## config.mk

```make
export PLATFORM = ihp-sg13g2
export DESIGN_NAME = writeback_unit
export DESIGN_NICKNAME = d
export VERILOG_FILES = /design/src/rtl/wb_pkg.sv /design/src/rtl/load_extend.sv /design/src/rtl/writeback_unit.sv
export SDC_FILE = /design/constraint.sdc
export NUM_CORES = 1
export LEC_CHECK = 0
export ABC_AREA = 1
export BUFFER_PORTS_ARGS = -buffer_cell sg13g2_buf_2
export CORE_MARGIN = 35
export CORE_UTILIZATION = 50
export CTS_BUF_LIST = sg13g2_buf_4 sg13g2_buf_8
export DETAILED_ROUTE_END_ITERATION = 10
export PLACE_DENSITY = 0.79
export RECOVER_POWER = 50
export SYNTH_ARGS = -nofsm -noshare
export SYNTH_HDL_FRONTEND = slang
export SYNTH_HIERARCHICAL = 1
export SYNTH_SLANG_ARGS = --single-unit
```

## constraint.sdc

```tcl
create_clock -name clk -period 3.8 [get_ports clk]
set_clock_uncertainty 0.05 [all_clocks]
set_input_delay 0.38 -clock clk [delete_from_list [all_inputs] [get_ports clk]]
set_output_delay 0.38 -clock clk [all_outputs]
set_load 0.01 [all_outputs]
```

## src/rtl/wb_pkg.sv

```systemverilog
// Shared types for the write-back stage.
//   wb_sel_e  : register-file write source select
//   lsize_e   : load size used by the memory-data extender
//   q_state_e : occupancy of the write-back skid queue
//   WB_DEPTH  : number of queue entries
package wb_pkg;

  typedef enum logic [2:0] {
    WB_ALU   = 3'd0,
    WB_MEM   = 3'd1,
    WB_LUI   = 3'd2,
    WB_ZERO  = 3'd3,
    WB_ONE   = 3'd4,
    WB_SHIFT = 3'd5,
    WB_LINK  = 3'd6,
    WB_RSVD  = 3'd7
  } wb_sel_e;

  typedef enum logic [1:0] {
    LS_WORD = 2'd0,
    LS_HALF = 2'd1,
    LS_BYTE = 2'd2
  } lsize_e;

  typedef enum logic [1:0] {
    Q_EMPTY = 2'd0,
    Q_ONE   = 2'd1,
    Q_FULL  = 2'd2
  } q_state_e;

  localparam int unsigned WB_DEPTH = 2;

endpackage

```

## src/rtl/load_extend.sv

```systemverilog
// Memory-data lane select and sign/zero extension (combinational).
//   i_mdr     : raw memory data word
//   i_lsize   : WORD / HALF / BYTE
//   i_lsigned : sign-extend sub-word results when set
//   i_boff    : byte offset of the load address
//   o_data    : aligned, extended result
module load_extend
  import wb_pkg::*;
#(
  parameter int unsigned DATA_W = 32,
  parameter int unsigned BOFF_W = $clog2(DATA_W / 8)
) (
  input  logic [DATA_W-1:0] i_mdr,
  input  lsize_e            i_lsize,
  input  logic              i_lsigned,
  input  logic [BOFF_W-1:0] i_boff,
  output logic [DATA_W-1:0] o_data
);

  logic [BOFF_W-1:0] w_hidx;
  logic [BOFF_W+3:0] w_hshamt;
  logic [BOFF_W+2:0] w_bshamt;
  logic [15:0]       w_half;
  logic [7:0]        w_byte;

  // Halfword lanes ignore the low offset bit.
  assign w_hidx   = i_boff >> 1;
  assign w_hshamt = {w_hidx, 4'b0000};
  assign w_bshamt = {i_boff, 3'b000};
  assign w_half   = 16'(i_mdr >> w_hshamt);
  assign w_byte   = 8'(i_mdr >> w_bshamt);

  always_comb begin
    o_data = i_mdr;
    case (i_lsize)
      LS_HALF: o_data = {{(DATA_W-16){i_lsigned & w_half[15]}}, w_half};
      LS_BYTE: o_data = {{(DATA_W-8){i_lsigned & w_byte[7]}}, w_byte};
      default: o_data = i_mdr;
    endcase
  end

endmodule

```

## src/rtl/writeback_unit.sv

```systemverilog
// Write-back stage: source mux, 2-entry skid queue toward the register
// file, and forwarding lookup over queued entries.
//   clk, reset (async, active-low)
//   in_valid/in_ready, in_sel, in_rd, in_alu/mdr/lui/shift/link,
//   in_lsize, in_lsigned, in_boff  : write-back request
//   wb_valid/wb_ready, wb_rd, wb_data : register-file write port
//   fwd_rs/fwd_rt -> fwd_*_hit, fwd_*_data : youngest pending match
module writeback_unit
  import wb_pkg::*;
#(
  parameter int unsigned DATA_W  = 32,
  parameter int unsigned RADDR_W = 5,
  parameter int unsigned BOFF_W  = $clog2(DATA_W / 8)
) (
  input  logic               clk,
  input  logic               reset,
  input  logic               in_valid,
  output logic               in_ready,
  input  wb_sel_e            in_sel,
  input  logic [RADDR_W-1:0] in_rd,
  input  logic [DATA_W-1:0]  in_alu,
  input  logic [DATA_W-1:0]  in_mdr,
  input  logic [DATA_W-1:0]  in_lui,
  input  logic [DATA_W-1:0]  in_shift,
  input  logic [DATA_W-1:0]  in_link,
  input  lsize_e             in_lsize,
  input  logic               in_lsigned,
  input  logic [BOFF_W-1:0]  in_boff,
  output logic               wb_valid,
  input  logic               wb_ready,
  output logic [RADDR_W-1:0] wb_rd,
  output logic [DATA_W-1:0]  wb_data,
  input  logic [RADDR_W-1:0] fwd_rs,
  input  logic [RADDR_W-1:0] fwd_rt,
  output logic               fwd_rs_hit,
  output logic               fwd_rt_hit,
  output logic [DATA_W-1:0]  fwd_rs_data,
  output logic [DATA_W-1:0]  fwd_rt_data
);

  q_state_e            r_state;
  q_state_e            w_state_next;
  logic                r_head;
  logic                r_tail;
  logic [RADDR_W-1:0]  r_rd   [WB_DEPTH];
  logic [DATA_W-1:0]   r_data [WB_DEPTH];

  logic [DATA_W-1:0]   w_mem;
  logic [DATA_W-1:0]   w_src;
  logic                w_push;
  logic                w_pop;
  logic                w_young;

  load_extend #(
    .DATA_W (DATA_W),
    .BOFF_W (BOFF_W)
  ) u_load_extend (
    .i_mdr     (in_mdr),
    .i_lsize   (in_lsize),
    .i_lsigned (in_lsigned),
    .i_boff    (in_boff),
    .o_data    (w_mem)
  );

  always_comb begin
    w_src = in_alu;
    case (in_sel)
      WB_MEM:   w_src = w_mem;
      WB_LUI:   w_src = in_lui;
      WB_ZERO:  w_src = '0;
      WB_ONE:   w_src = {{(DATA_W-1){1'b0}}, 1'b1};
      WB_SHIFT: w_src = in_shift;
      WB_LINK:  w_src = in_link;
      default:  w_src = in_alu;
    endcase
  end

  assign in_ready = (r_state != Q_FULL);
  assign wb_valid = (r_state != Q_EMPTY);
  // Writes to register zero are acknowledged but never enqueued.
  assign w_push   = in_valid && in_ready && (in_rd != '0);
  assign w_pop    = wb_valid && wb_ready;

  always_ff @(posedge clk or negedge reset) begin
    if (!reset) r_state <= Q_EMPTY;
    else        r_state <= w_state_next;
  end

  always_comb begin
    w_state_next = r_state;
    case (r_state)
      Q_EMPTY: if (w_push) w_state_next = Q_ONE;
      Q_ONE: begin
        if (w_push && !w_pop)      w_state_next = Q_FULL;
        else if (w_pop && !w_push) w_state_next = Q_EMPTY;
      end
      Q_FULL:  if (w_pop) w_state_next = Q_ONE;
      default: w_state_next = Q_EMPTY;
    endcase
  end

  // Push writes the tail slot; pop advances the head. A simultaneous
  // push/pop in ONE therefore makes the new entry the head.
  always_ff @(posedge clk or negedge reset) begin
    if (!reset) begin
      r_head <= 1'b0;
      r_tail <= 1'b0;
      for (int unsigned i = 0; i < WB_DEPTH; i++) begin
        r_rd[i]   <= '0;
        r_data[i] <= '0;
      end
    end else begin
      if (w_push) begin
        r_rd[r_tail]   <= in_rd;
        r_data[r_tail] <= w_src;
        r_tail         <= ~r_tail;
      end
      if (w_pop) r_head <= ~r_head;
    end
  end

  assign wb_rd   = r_rd[r_head];
  assign wb_data = r_data[r_head];

  // Youngest entry sits just behind the tail pointer; in ONE it is the head.
  assign w_young = ~r_tail;

  function automatic logic [DATA_W:0] fwd_lookup(
    input logic [RADDR_W-1:0] addr,
    input q_state_e           st,
    input logic               old_slot,
    input logic               yng_slot,
    input logic [RADDR_W-1:0] rd0,
    input logic [RADDR_W-1:0] rd1,
    input logic [DATA_W-1:0]  d0,
    input logic [DATA_W-1:0]  d1
  );
    logic [DATA_W:0] res;
    res = '0;
    if (addr != '0) begin
      if (st == Q_FULL && (old_slot ? rd1 : rd0) == addr)
        res = {1'b1, (old_slot ? d1 : d0)};
      if (st != Q_EMPTY && (yng_slot ? rd1 : rd0) == addr)
        res = {1'b1, (yng_slot ? d1 : d0)};
    end
    return res;
  endfunction

  always_comb begin
    {fwd_rs_hit, fwd_rs_data} = fwd_lookup(fwd_rs, r_state, r_head, w_young,
                                           r_rd[0], r_rd[1], r_data[0], r_data[1]);
    {fwd_rt_hit, fwd_rt_data} = fwd_lookup(fwd_rt, r_state, r_head, w_young,
                                           r_rd[0], r_rd[1], r_data[0], r_data[1]);
  end

endmodule

```

==> results.yml, run 1 <==
floorplan:
  design.core.area_um2: 24700
  start_util_pct: 51.57
  die_height_um: 229.6
  rows: 41
  dieArea_um2: 52720
  tap_cells: 0
  io_pins: 292
  die_x_um: 229.6
power_and_ir_drop:
  switching_share_pct: 37.96
  internal-power_mw: 2.645
  p_leak_nw: 644.1
  p_sw_mw: 1.619
  vdd_drop_max_mv: 15.86
  power_density_nw_per_um2: 272.3
  power_mw: 4.265
  p_comb_share_pct: 44.9
  clockPowerShare_pct: 12.7
  p_seq_share_pct: 42.4
sta:
  layout_setup_ws_ns: 1.000
  period_share_pct: 73.69
  worst_pin_slew_ns: 0.4720
  setup_tns_ns: 0
  finalSetupViolCount: 0
  max_slew_margin_pct: 81.17
  period_needed_ns: 2.800
  timing.fmax_ghz: 0.3571
  rsz0062_at_grt: "no"
  drv_slew: 0
  fanout_violations: 1
  hold_viol: 0
detailed_routing:
  wl_per_cell_um: 30.03
  via_per_inst: 6.064
  drc: 0
  vias: 8689
  wl_um: 43030
  drt_iter0_drc: 486
  final_antenna_net_count: 0
  dr.pass1.iters: 5
cts:
  clk_pin_slew_ns: 0.03
  cts_setup_buffers: 0
  holdBufCountCts: 0
  htreeDepth: 4
  cts-resized-gates: 0
  cts_buffers: 17
  cts_buffer_depth: 2
  cts_sinks: 78
  cts_tree: "done"
  insertion_delay_ns: 0.23
  clockRootBuffer: "buf_8"
final_layout:
  num-nets-final: 1620
  syn2layout_area_growth_pct: 22.95
  seq_area_um2: 3821
  fill_cells: 1422
  drive_gt1_share_pct: 24.70
  fin_util_pct: 63.41
  diodes: 0
  final_cell_mix: "buf_2, nand2_1, nand3_1"
  final_common_cell: "buf_2"
  multi_input_area_um2: 7363
synth:
  yosysTopAreaCell: "dfrbpq_1"
  synth_cells: 1085
  ys_types: 29
  synthTopCellsByArea: "dfrbpq_1, nand2_1, nand3_1"
  syn_nets: 1272
  ys_warn_count: 4
  synth_top_area_share_pct: 30.01
  syn_avg_cell_area_um2: 11.74
  seq_area_frac_synth_pct: 30.01
  ys_ff_latch: 78
  syn_area_um2: 12740
grt:
  grt_max_degree: 17
  grt_pass1_vias: 8485
  gr-total-overflow: 0
  grt_usage_pct: 10.48
  antenna_found_initial: 0
  grt_pass1_wl_um: 61380
critical_path:
  cp_max_fo: 8
  critPathCaptureType: "output pin"
  start_kind: "flip-flop"
  critPathKind: "flip-flop to output pin"
  arrival_ns: 2.37
  crit_required_ns: 3.37
status:
  outcome: "finished with violations"
  violations: "max-fanout violations"
placement:
  hpwl_um: 37850
  port_buffers: 291
  pre_cts_ws_ns: 1.288
  place.gp.congestion: 0.6232
job:
  drv_cap: 0
hold_path:
  holdCritPathClass: "flip-flop to flip-flop"
cell type report:
cell class | count | share of cell area [%]
multi-input combinational | 827 | 47.02
clock inverter | 2 | 0.06952
sequential | 78 | 24.40
inverter | 96 | 3.569
timing repair buffer | 413 | 22.38
clock buffer | 17 | 2.561
through the flow:
stage | hold slack [ns] | std cells | area [µm²]
2_1_floorplan | 0.2274 | 1085 | 12740
5_1_grt | 0.2700 | 1433 | 15660
6_report | 0.2555 | 1433 | 15660
4_1_cts | 0.2543 | 1433 | 15710
3_5_place_dp | 0.2455 | 1414 | 15300
3_3_place_gp | 0.2419 | 1414 | 15300
critical path: stages, from the launching register on:
cell and delay (ns):
dfrbpq_1 0.20, buf_1 0.17, buf_1 0.23, inv_8 0.06, nand2_1 0.06, nand2_1 0.08, nand2_1 0.05, nand3_1 0.09
nor2_2 0.07, nand2_1 0.20, inv_4 0.09, buf_1 0.21, buf_1 0.17, buf_1 0.18, nand2_1 0.08, a21oi_1 0.09
buf_2 0.11
cells in the mapped netlist (all sizes together):
library cell and instances:
nand2 283, nand3 154, a21oi 134, inv 96
buf 84, nor2 83, dfrbpq 78, o21ai 78
a22oi 63, xnor2 10, mux2 7, nor3 6
nand2b 2, xor2 2, a221oi 1, and3 1
nand3b 1, nand4 1, nor2b 1
final timing paths:
path,endpoint,slack [ns],cells after the start,startpoint
max,fwd_rt_data[7],1.0,16,r_tail$_DFFE_PN0P_
min,r_data[43]$_DFFE_PN0P_,0.26,2,r_data[43]$_DFFE_PN0P_
max reg2reg,r_data[7]$_DFFE_PN0P_,2.10,8,r_tail$_DFFE_PN0P_
min reg2reg,r_data[43]$_DFFE_PN0P_,0.26,2,r_data[43]$_DFFE_PN0P_
max in group asynchronous,r_data[2]$_DFFE_PN0P_,2.46,5,reset
min in group asynchronous,r_state[1]$_DFFE_PN0P_,0.35,1,reset
cells by family after synthesis:
logic type             synth area share (%)
AND/OR/NAND/NOR                       33.52
AO/OA/AOI/OAI                         22.08
buffers and inverters                 12.03
flip-flops                            30.01
XOR/XNOR                              1.368
multiplexers                         0.9973
routing by layer:
layer	routed length [µm]	global-route usage, %
Metal5	42	0
Metal3	20430	18.01
Metal4	1845	0.1238
Metal2	20720	24.42
sequential cells by signal, indices dropped and copies added (netlist names):
name / count
r_state: 2
r_rd: 10
r_tail: 1
r_data: 64
r_head: 1
power groups by stage:
stage          sequential [mW]  combinational, mW  clock [mW]
2_1_floorplan             1.77               1.24           0
3_3_place_gp              1.80               1.90           0
3_5_place_dp              1.81               1.93           0
4_1_cts                   1.81               1.94       0.545
5_1_grt                   1.84               2.14       0.575
6_report                  1.81               1.91       0.541
Power figures use the tool's default switching activity.
==> inputs of run 2 (changes only) <==
--- a/config.mk
+++ b/config.mk
@@ -5,13 +5,13 @@
 export SDC_FILE = /design/constraint.sdc
 export NUM_CORES = 1
 export LEC_CHECK = 0
-export ABC_AREA = 1
+export ABC_AREA = 0
 export BUFFER_PORTS_ARGS = -buffer_cell sg13g2_buf_2
 export CORE_MARGIN = 35
-export CORE_UTILIZATION = 50
+export CORE_UTILIZATION = 49
 export CTS_BUF_LIST = sg13g2_buf_4 sg13g2_buf_8
 export DETAILED_ROUTE_END_ITERATION = 10
-export PLACE_DENSITY = 0.79
+export PLACE_DENSITY = 0.8
 export RECOVER_POWER = 50
 export SYNTH_ARGS = -nofsm -noshare
 export SYNTH_HDL_FRONTEND = slang
==> constraint.sdc (replaced) <==
create_clock -name clk -period 2.5 [get_ports clk]
set_clock_uncertainty 0.05 [all_clocks]
set_input_delay 0.25 -clock clk [delete_from_list [all_inputs] [get_ports clk]]
set_output_delay 0.25 -clock clk [all_outputs]
set_load 0.01 [all_outputs]
==> run 2 against run 1 <==
Compared with the run above:
- the flow still finishes with violations (max-fanout violations)
- hold slack worse by 0.13 ns
- non-clock buffer count up 51
- final area increased by 8.9%
- synthesized area grew 8.9%
- clock power grew 50%
- count of clock-buffer cells in the layout did not move
- first-iteration DRC count increased by 38%
- critical path depth fell by 9
- wire length rose by 7.6%
- critical path type unchanged
==> results.yml, run 2 <==
floorplan:
  start_util_pct: 50.78
  design.core.area_um2: 27310
  rows: 43
  die_height_um: 238.2
  tap_cells: 0
  dieArea_um2: 56750
  die_x_um: 238.2
  io_pins: 292
critical_path:
  worstReg2RegStart: "r_tail$_DFFE_PN0P_"
  path_cells: "mux2_2 > xor2_1 > nor4_2 > buf_1 > nand4_1 > o21ai_1 > buf_2"
  r2r-end: "r_data[47]$_DFFE_PN0P_"
  cpMaxStageDelayCell: "nor4_2"
  crit_buf_inv: 2
  path_delay_family: "simple AND/OR/NAND/NOR gates"
  critPathKind: "flip-flop to output pin"
  arrival_ns: 2.04
  ff2ff_path_depth: 5
  r2r_slack_ns: 0.99
  max_stage_delay_ns: 0.47
  start_kind: "flip-flop"
  critPathCaptureType: "output pin"
  crit_required_ns: 2.20
  cp_max_fo: 8
cts:
  cts_sinks: 78
  clockRootBuffer: "buf_8"
  cts_buffers: 17
  clk_pin_slew_ns: 0.03
  holdBufCountCts: 0
  cts_tree: "done"
  cts-resized-gates: 0
  cts_buffer_depth: 2
  htreeDepth: 4
  cts_setup_buffers: 0
  insertion_delay_ns: 0.22
final_layout:
  top_regs: "r_data x64, r_rd x10, r_state x2"
  num-nets-final: 1525
  syn2layout_area_growth_pct: 22.95
  final_cell_mix: "buf_2, buf_1, mux2_1"
  top_register: "r_data"
  final_common_cell: "buf_2"
  seq_area_um2: 3821
  largest_reg_flops: 64
  multi_input_area_um2: 8914
  drive_gt1_share_pct: 23.02
  stdcell_area_um2: 17050
  diodes: 0
  fill_cells: 1472
detailed_routing:
  dr.pass1.iters: 5
  final_antenna_net_count: 0
  wl_um: 46280
  vias: 9129
  drt_iter0_drc: 672
  drc: 0
  wl_per_cell_um: 34.59
  via_per_inst: 6.823
power_and_ir_drop:
  vdd_drop_max_mv: 7.781
  power_mw: 7.334
  power_density_nw_per_um2: 430.2
  p_leak_nw: 744.1
placement:
  placed_area_um2: 16680
  hpwl_um: 40160
  port_buffers: 291
  pre_cts_ws_ns: 0.4676
  place.gp.congestion: 0.6275
hold_path:
  hold_depth: 2
  holdCritPathClass: "input pin to flip-flop"
  hold_path_end: "r_state[1]$_DFFE_PN0P_"
  holdCritStartpoint: "wb_ready"
grt:
  grt_max_degree: 17
  antenna_found_initial: 0
  grt_usage_pct: 10.32
  grt_pass1_vias: 8863
  grt_pass1_wl_um: 67080
  gr-total-overflow: 0
synth:
  syn_nets: 1160
  yosysTopAreaCell: "dfrbpq_1"
  synth_top_area_share_pct: 27.56
  synth.top_cells.by_count: "mux2_1, a21oi_1, nand2_1, nand4_1, dfrbpq_1"
  synth_cells: 973
  ys_types: 34
  syn_area_um2: 13870
  syn_avg_cell_area_um2: 14.25
  ys_ff_latch: 78
  ys.flop_type: "dfrbpq_1"
  yosysMostFrequentCell: "mux2_1"
  seq_area_frac_synth_pct: 27.56
  synthTopCellsByArea: "dfrbpq_1, mux2_1, nand4_1"
  ys_warn_count: 4
sta:
  max_slew_margin_pct: 79.45
  fanout_violations: 1
  worst_pin_slew_ns: 0.5154
  setup_tns_ns: 0
  whs_ns: 0.1221
  timing.fmax_ghz: 0.4279
  hold_viol: 0
  rsz0062_at_grt: "no"
  layout_setup_ws_ns: 0.1632
  drv_slew: 0
  period_needed_ns: 2.337
  finalSetupViolCount: 0
  period_share_pct: 93.47
job:
  drv_cap: 0
status:
  outcome: "finished with violations"
  violations: "max-fanout violations"
[run 2: cell count changes in the layout (fill, tap and decap cells not counted), moves of 30 or more]
| cell | delta |
|---|---|
| nand2_1 | -176 |
| mux2_1 | +149 |
| nand3_1 | -111 |
| nand4_1 | +95 |
| inv_1 | -87 |
| nor2_1 | -67 |
| buf_1 | +54 |
| nor2b_1 | +37 |
| a21oi_2 | -35 |
| a221oi_1 | +30 |
[run 2: cell type report]
| cell class | instances | area share, % |
|---|---|---|
| flip-flops and latches | 78 | 22.41 |
| clock buffers | 17 | 2.352 |
| repair buffers | 464 | 22.73 |
| clock inverters | 2 | 0.06385 |
| multi-input cells | 772 | 52.28 |
| inverters | 5 | 0.1596 |
[run 2: cells by family after synthesis]
family,count (synthesis),synth area share [%]
XOR/XNOR,22,2.303
flip-flops,78,27.56
buffers and inverters,123,8.100
multiplexers,158,20.71
AND/OR/NAND/NOR,334,22.28
AO/OA/AOI/OAI,258,19.04
[run 2: report_power, final]
part	switching [mW]	total (mW)	internal, mW
registers	0.360	2.89	2.53
clock network	0.314	0.811	0.496
logic	1.97	3.64	1.66
[run 2: worst max-delay path by stage]
stage	start	to	slack [ns]	cells past startpoint
after floorplan	r_head$_DFFE_PN0P_	fwd_rs_data[25]	0.82	7
after global routing	r_head$_DFFE_PN0P_	fwd_rs_data[28]	0.03	7
after global placement	r_head$_DFFE_PN0P_	fwd_rs_data[23]	0.46	7
after CTS	r_head$_DFFE_PN0P_	fwd_rs_data[18]	0.20	7
final	r_head$_DFFE_PN0P_	fwd_rs_data[18]	0.16	7
after detailed placement	r_head$_DFFE_PN0P_	fwd_rs_data[23]	0.47	7
[run 2: routing by layer]
metal   up-vias  track usage [%]  part of all wire [%]  wire, µm
Metal5        -                0                  0.16        72
Metal2     4232            24.94                    49     22550
Metal4       12           0.3132                   5.8      2690
Metal1     4408                -                     -         -
Metal3      477            16.83                    45     20970
[run 2: per-stage QoR]
stage / std cells / util, %
CTS: 1338 / 62.59
finish: 1338 / 62.44
floorplan: 973 / -
detailed placement: 1319 / 61.08
global route: 1338 / 62.44
global placement: 1319 / 61.08
==> inputs of run 3 (changes only) <==
--- a/config.mk
+++ b/config.mk
@@ -7,11 +7,13 @@
 export LEC_CHECK = 0
 export ABC_AREA = 0
 export BUFFER_PORTS_ARGS = -buffer_cell sg13g2_buf_2
+export CELL_PAD_IN_SITES_DETAIL_PLACEMENT = 2
+export CELL_PAD_IN_SITES_GLOBAL_PLACEMENT = 2
 export CORE_MARGIN = 35
-export CORE_UTILIZATION = 49
+export CORE_UTILIZATION = 30
 export CTS_BUF_LIST = sg13g2_buf_4 sg13g2_buf_8
 export DETAILED_ROUTE_END_ITERATION = 10
-export PLACE_DENSITY = 0.8
+export PLACE_DENSITY_LB_ADDON = 0.1
 export RECOVER_POWER = 50
 export SYNTH_ARGS = -nofsm -noshare
 export SYNTH_HDL_FRONTEND = slang
==> run 3 against run 2 <==
Compared with the run above:
- the run still ends with max-fanout violations unresolved
- die area grew 43%
- power grew 1.4%
- register-to-register slack lost 0.09 ns
- largest power group unchanged
- first-iteration DRC count down 36%
- clock power increased by 1%
- wire length increased by 20%
- worst setup slack improved by 0.019 ns
==> results.yml, run 3 (synthesized netlist as in run 2, its figures left out) <==
sta:
  layout_setup_ws_ns: 0.1826
  fanout_violations: 1
  max_slew_margin_pct: 83.54
  drv_slew: 0
  worst_pin_slew_ns: 0.4128
  period_needed_ns: 2.317
  rsz0062_at_grt: "no"
  setup_tns_ns: 0
  finalSetupViolCount: 0
  hold_viol: 0
  period_share_pct: 92.70
  timing.fmax_ghz: 0.4315
status:
  outcome: "finished with violations"
  violations: "max-fanout violations"
grt:
  grt_max_degree: 17
  grt_pass1_vias: 9774
  antenna_found_initial: 0
  gr-total-overflow: 0
  grt_pass1_wl_um: 79610
  grt_usage_pct: 8.778
final_layout:
  drive_gt1_share_pct: 23.04
  num-nets-final: 1524
  syn2layout_area_growth_pct: 22.90
  largest_reg_flops: 64
  fill_cells: 3246
  fin_util_pct: 37.52
  top_regs: "r_data x64, r_rd x10, r_state x2"
  final_common_cell: "buf_2"
  final_cell_mix: "buf_2, buf_1, mux2_1"
  diodes: 0
  top_register: "r_data"
critical_path:
  r2r-end: "r_data[57]$_DFFE_PN0P_"
  ff2ff_path_depth: 5
  path_cells: "mux2_1 > xor2_1 > nor4_1 > buf_1 > buf_1 > nand4_1 > o21ai_1 > buf_2"
  crit_end: "fwd_rt_data[16]"
  max_stage_delay_ns: 0.27
  crit_required_ns: 2.20
  start_kind: "flip-flop"
  cp_max_fo: 8
  arrival_ns: 2.02
  worst_path_most_repeated_cell: "buf_1"
  cpMaxStageDelayCell: "dfrbpq_1"
  r2r_slack_ns: 0.90
  critPathLaunch: "r_head$_DFFE_PN0P_"
  worstReg2RegStart: "r_state[0]$_DFFE_PN0P_"
  critPathCaptureType: "output pin"
  critPathKind: "flip-flop to output pin"
floorplan:
  die_height_um: 285
  design.core.area_um2: 45420
  die_x_um: 285
  tap_cells: 0
  rows: 56
  dieArea_um2: 81230
  io_pins: 292
  start_util_pct: 30.53
cts:
  cts_buffer_depth: 2
  cts_tree: "done"
  cts-resized-gates: 0
  cts_setup_buffers: 0
  insertion_delay_ns: 0.23
  cts_sinks: 78
  clk_pin_slew_ns: 0.03
  holdBufCountCts: 0
  clockRootBuffer: "buf_8"
  cts_buffers: 17
  htreeDepth: 4
detailed_routing:
  dr.pass1.iters: 4
  metal4_length_um: 482
  drc: 0
  vias: 8786
  drt_iter0_drc: 431
  metal3WireLength_um: 25630
  drt-metal2-wl_um: 29640
  wl_per_cell_um: 41.70
  via_per_inst: 6.571
  wl_um: 55750
  final_antenna_net_count: 0
job:
  drv_cap: 0
power_and_ir_drop:
  vdd_drop_max_mv: 12.73
  power_density_nw_per_um2: 436.3
  p_leak_nw: 1819
placement:
  pre_cts_ws_ns: 0.4377
  port_buffers: 291
  place.gp.congestion: 0.5794
  hpwl_um: 49120
hold_path:
  holdCritPathClass: "input pin to flip-flop"
run 3: cell types whose count changed in the layout (fill, tap and decap cells not counted):
cell / delta
mux2_1: +1
mux2_2: -1
buf_1: -2
buf_2: +1
run 3: area by class of cell:
class	instances	area (µm²)	area share (%)
multi-input combinational	772	8912	52.29
timing repair buffer	463	3870	22.71
sequential	78	3821	22.42
clock buffer	17	401.0	2.353
inverter	5	27.22	0.1597
clock inverter	2	10.89	0.06388
run 3: metal layers:
| metal | vias up | GRT usage (%) | part of all wire [%] |
|---|---|---|---|
| Metal5 | - | 0 | 0 |
| Metal4 | 0 | 0 | 0.86 |
| Metal1 | 4405 | - | - |
| Metal3 | 81 | 14.34 | 46 |
| Metal2 | 4300 | 21.46 | 53 |
run 3: worst min path at each step:
stage | startpoint | endpoint | slack (ns) | cells past startpoint
floorplan | r_state[0]$_DFFE_PN0P_ | r_state[0]$_DFFE_PN0P_ | 0.24 | 1
global placement | r_data[45]$_DFFE_PN0P_ | r_data[45]$_DFFE_PN0P_ | 0.27 | 1
detailed placement | r_state[0]$_DFFE_PN0P_ | r_state[0]$_DFFE_PN0P_ | 0.27 | 1
CTS | wb_ready | r_state[1]$_DFFE_PN0P_ | 0.1 | 2
global route | wb_ready | r_state[1]$_DFFE_PN0P_ | 0.09 | 2
finish | wb_ready | r_state[1]$_DFFE_PN0P_ | 0.12 | 2
run 3: where the power goes:
part           internal (mW)  total [mW]  switching [mW]
Clock                  0.496       0.819           0.321
Combinational           1.66        3.74            2.08
Sequential              2.53        2.88           0.349
run 3: metrics by stage:
stage               instances  hold slack [ns]  total power, mW  instance area (µm²)
floorplan                 973           0.2396            5.260                13870
global route             1337          0.09405            7.946                17040
CTS                      1337          0.09598            7.571                17100
detailed placement       1318           0.2734            6.725                16690
global placement         1318           0.2712            6.654                16690
finish                   1337           0.1159            7.437                17040
run 3: critical path: cells and delay by family, from the launching register on:
family	cells	cell delay, ns
compound gates	1	0.16
xor+xnor	1	0.12
buf+inv	3	0.63
flops	1	0.27
mux	1	0.25
simple gates	2	0.35
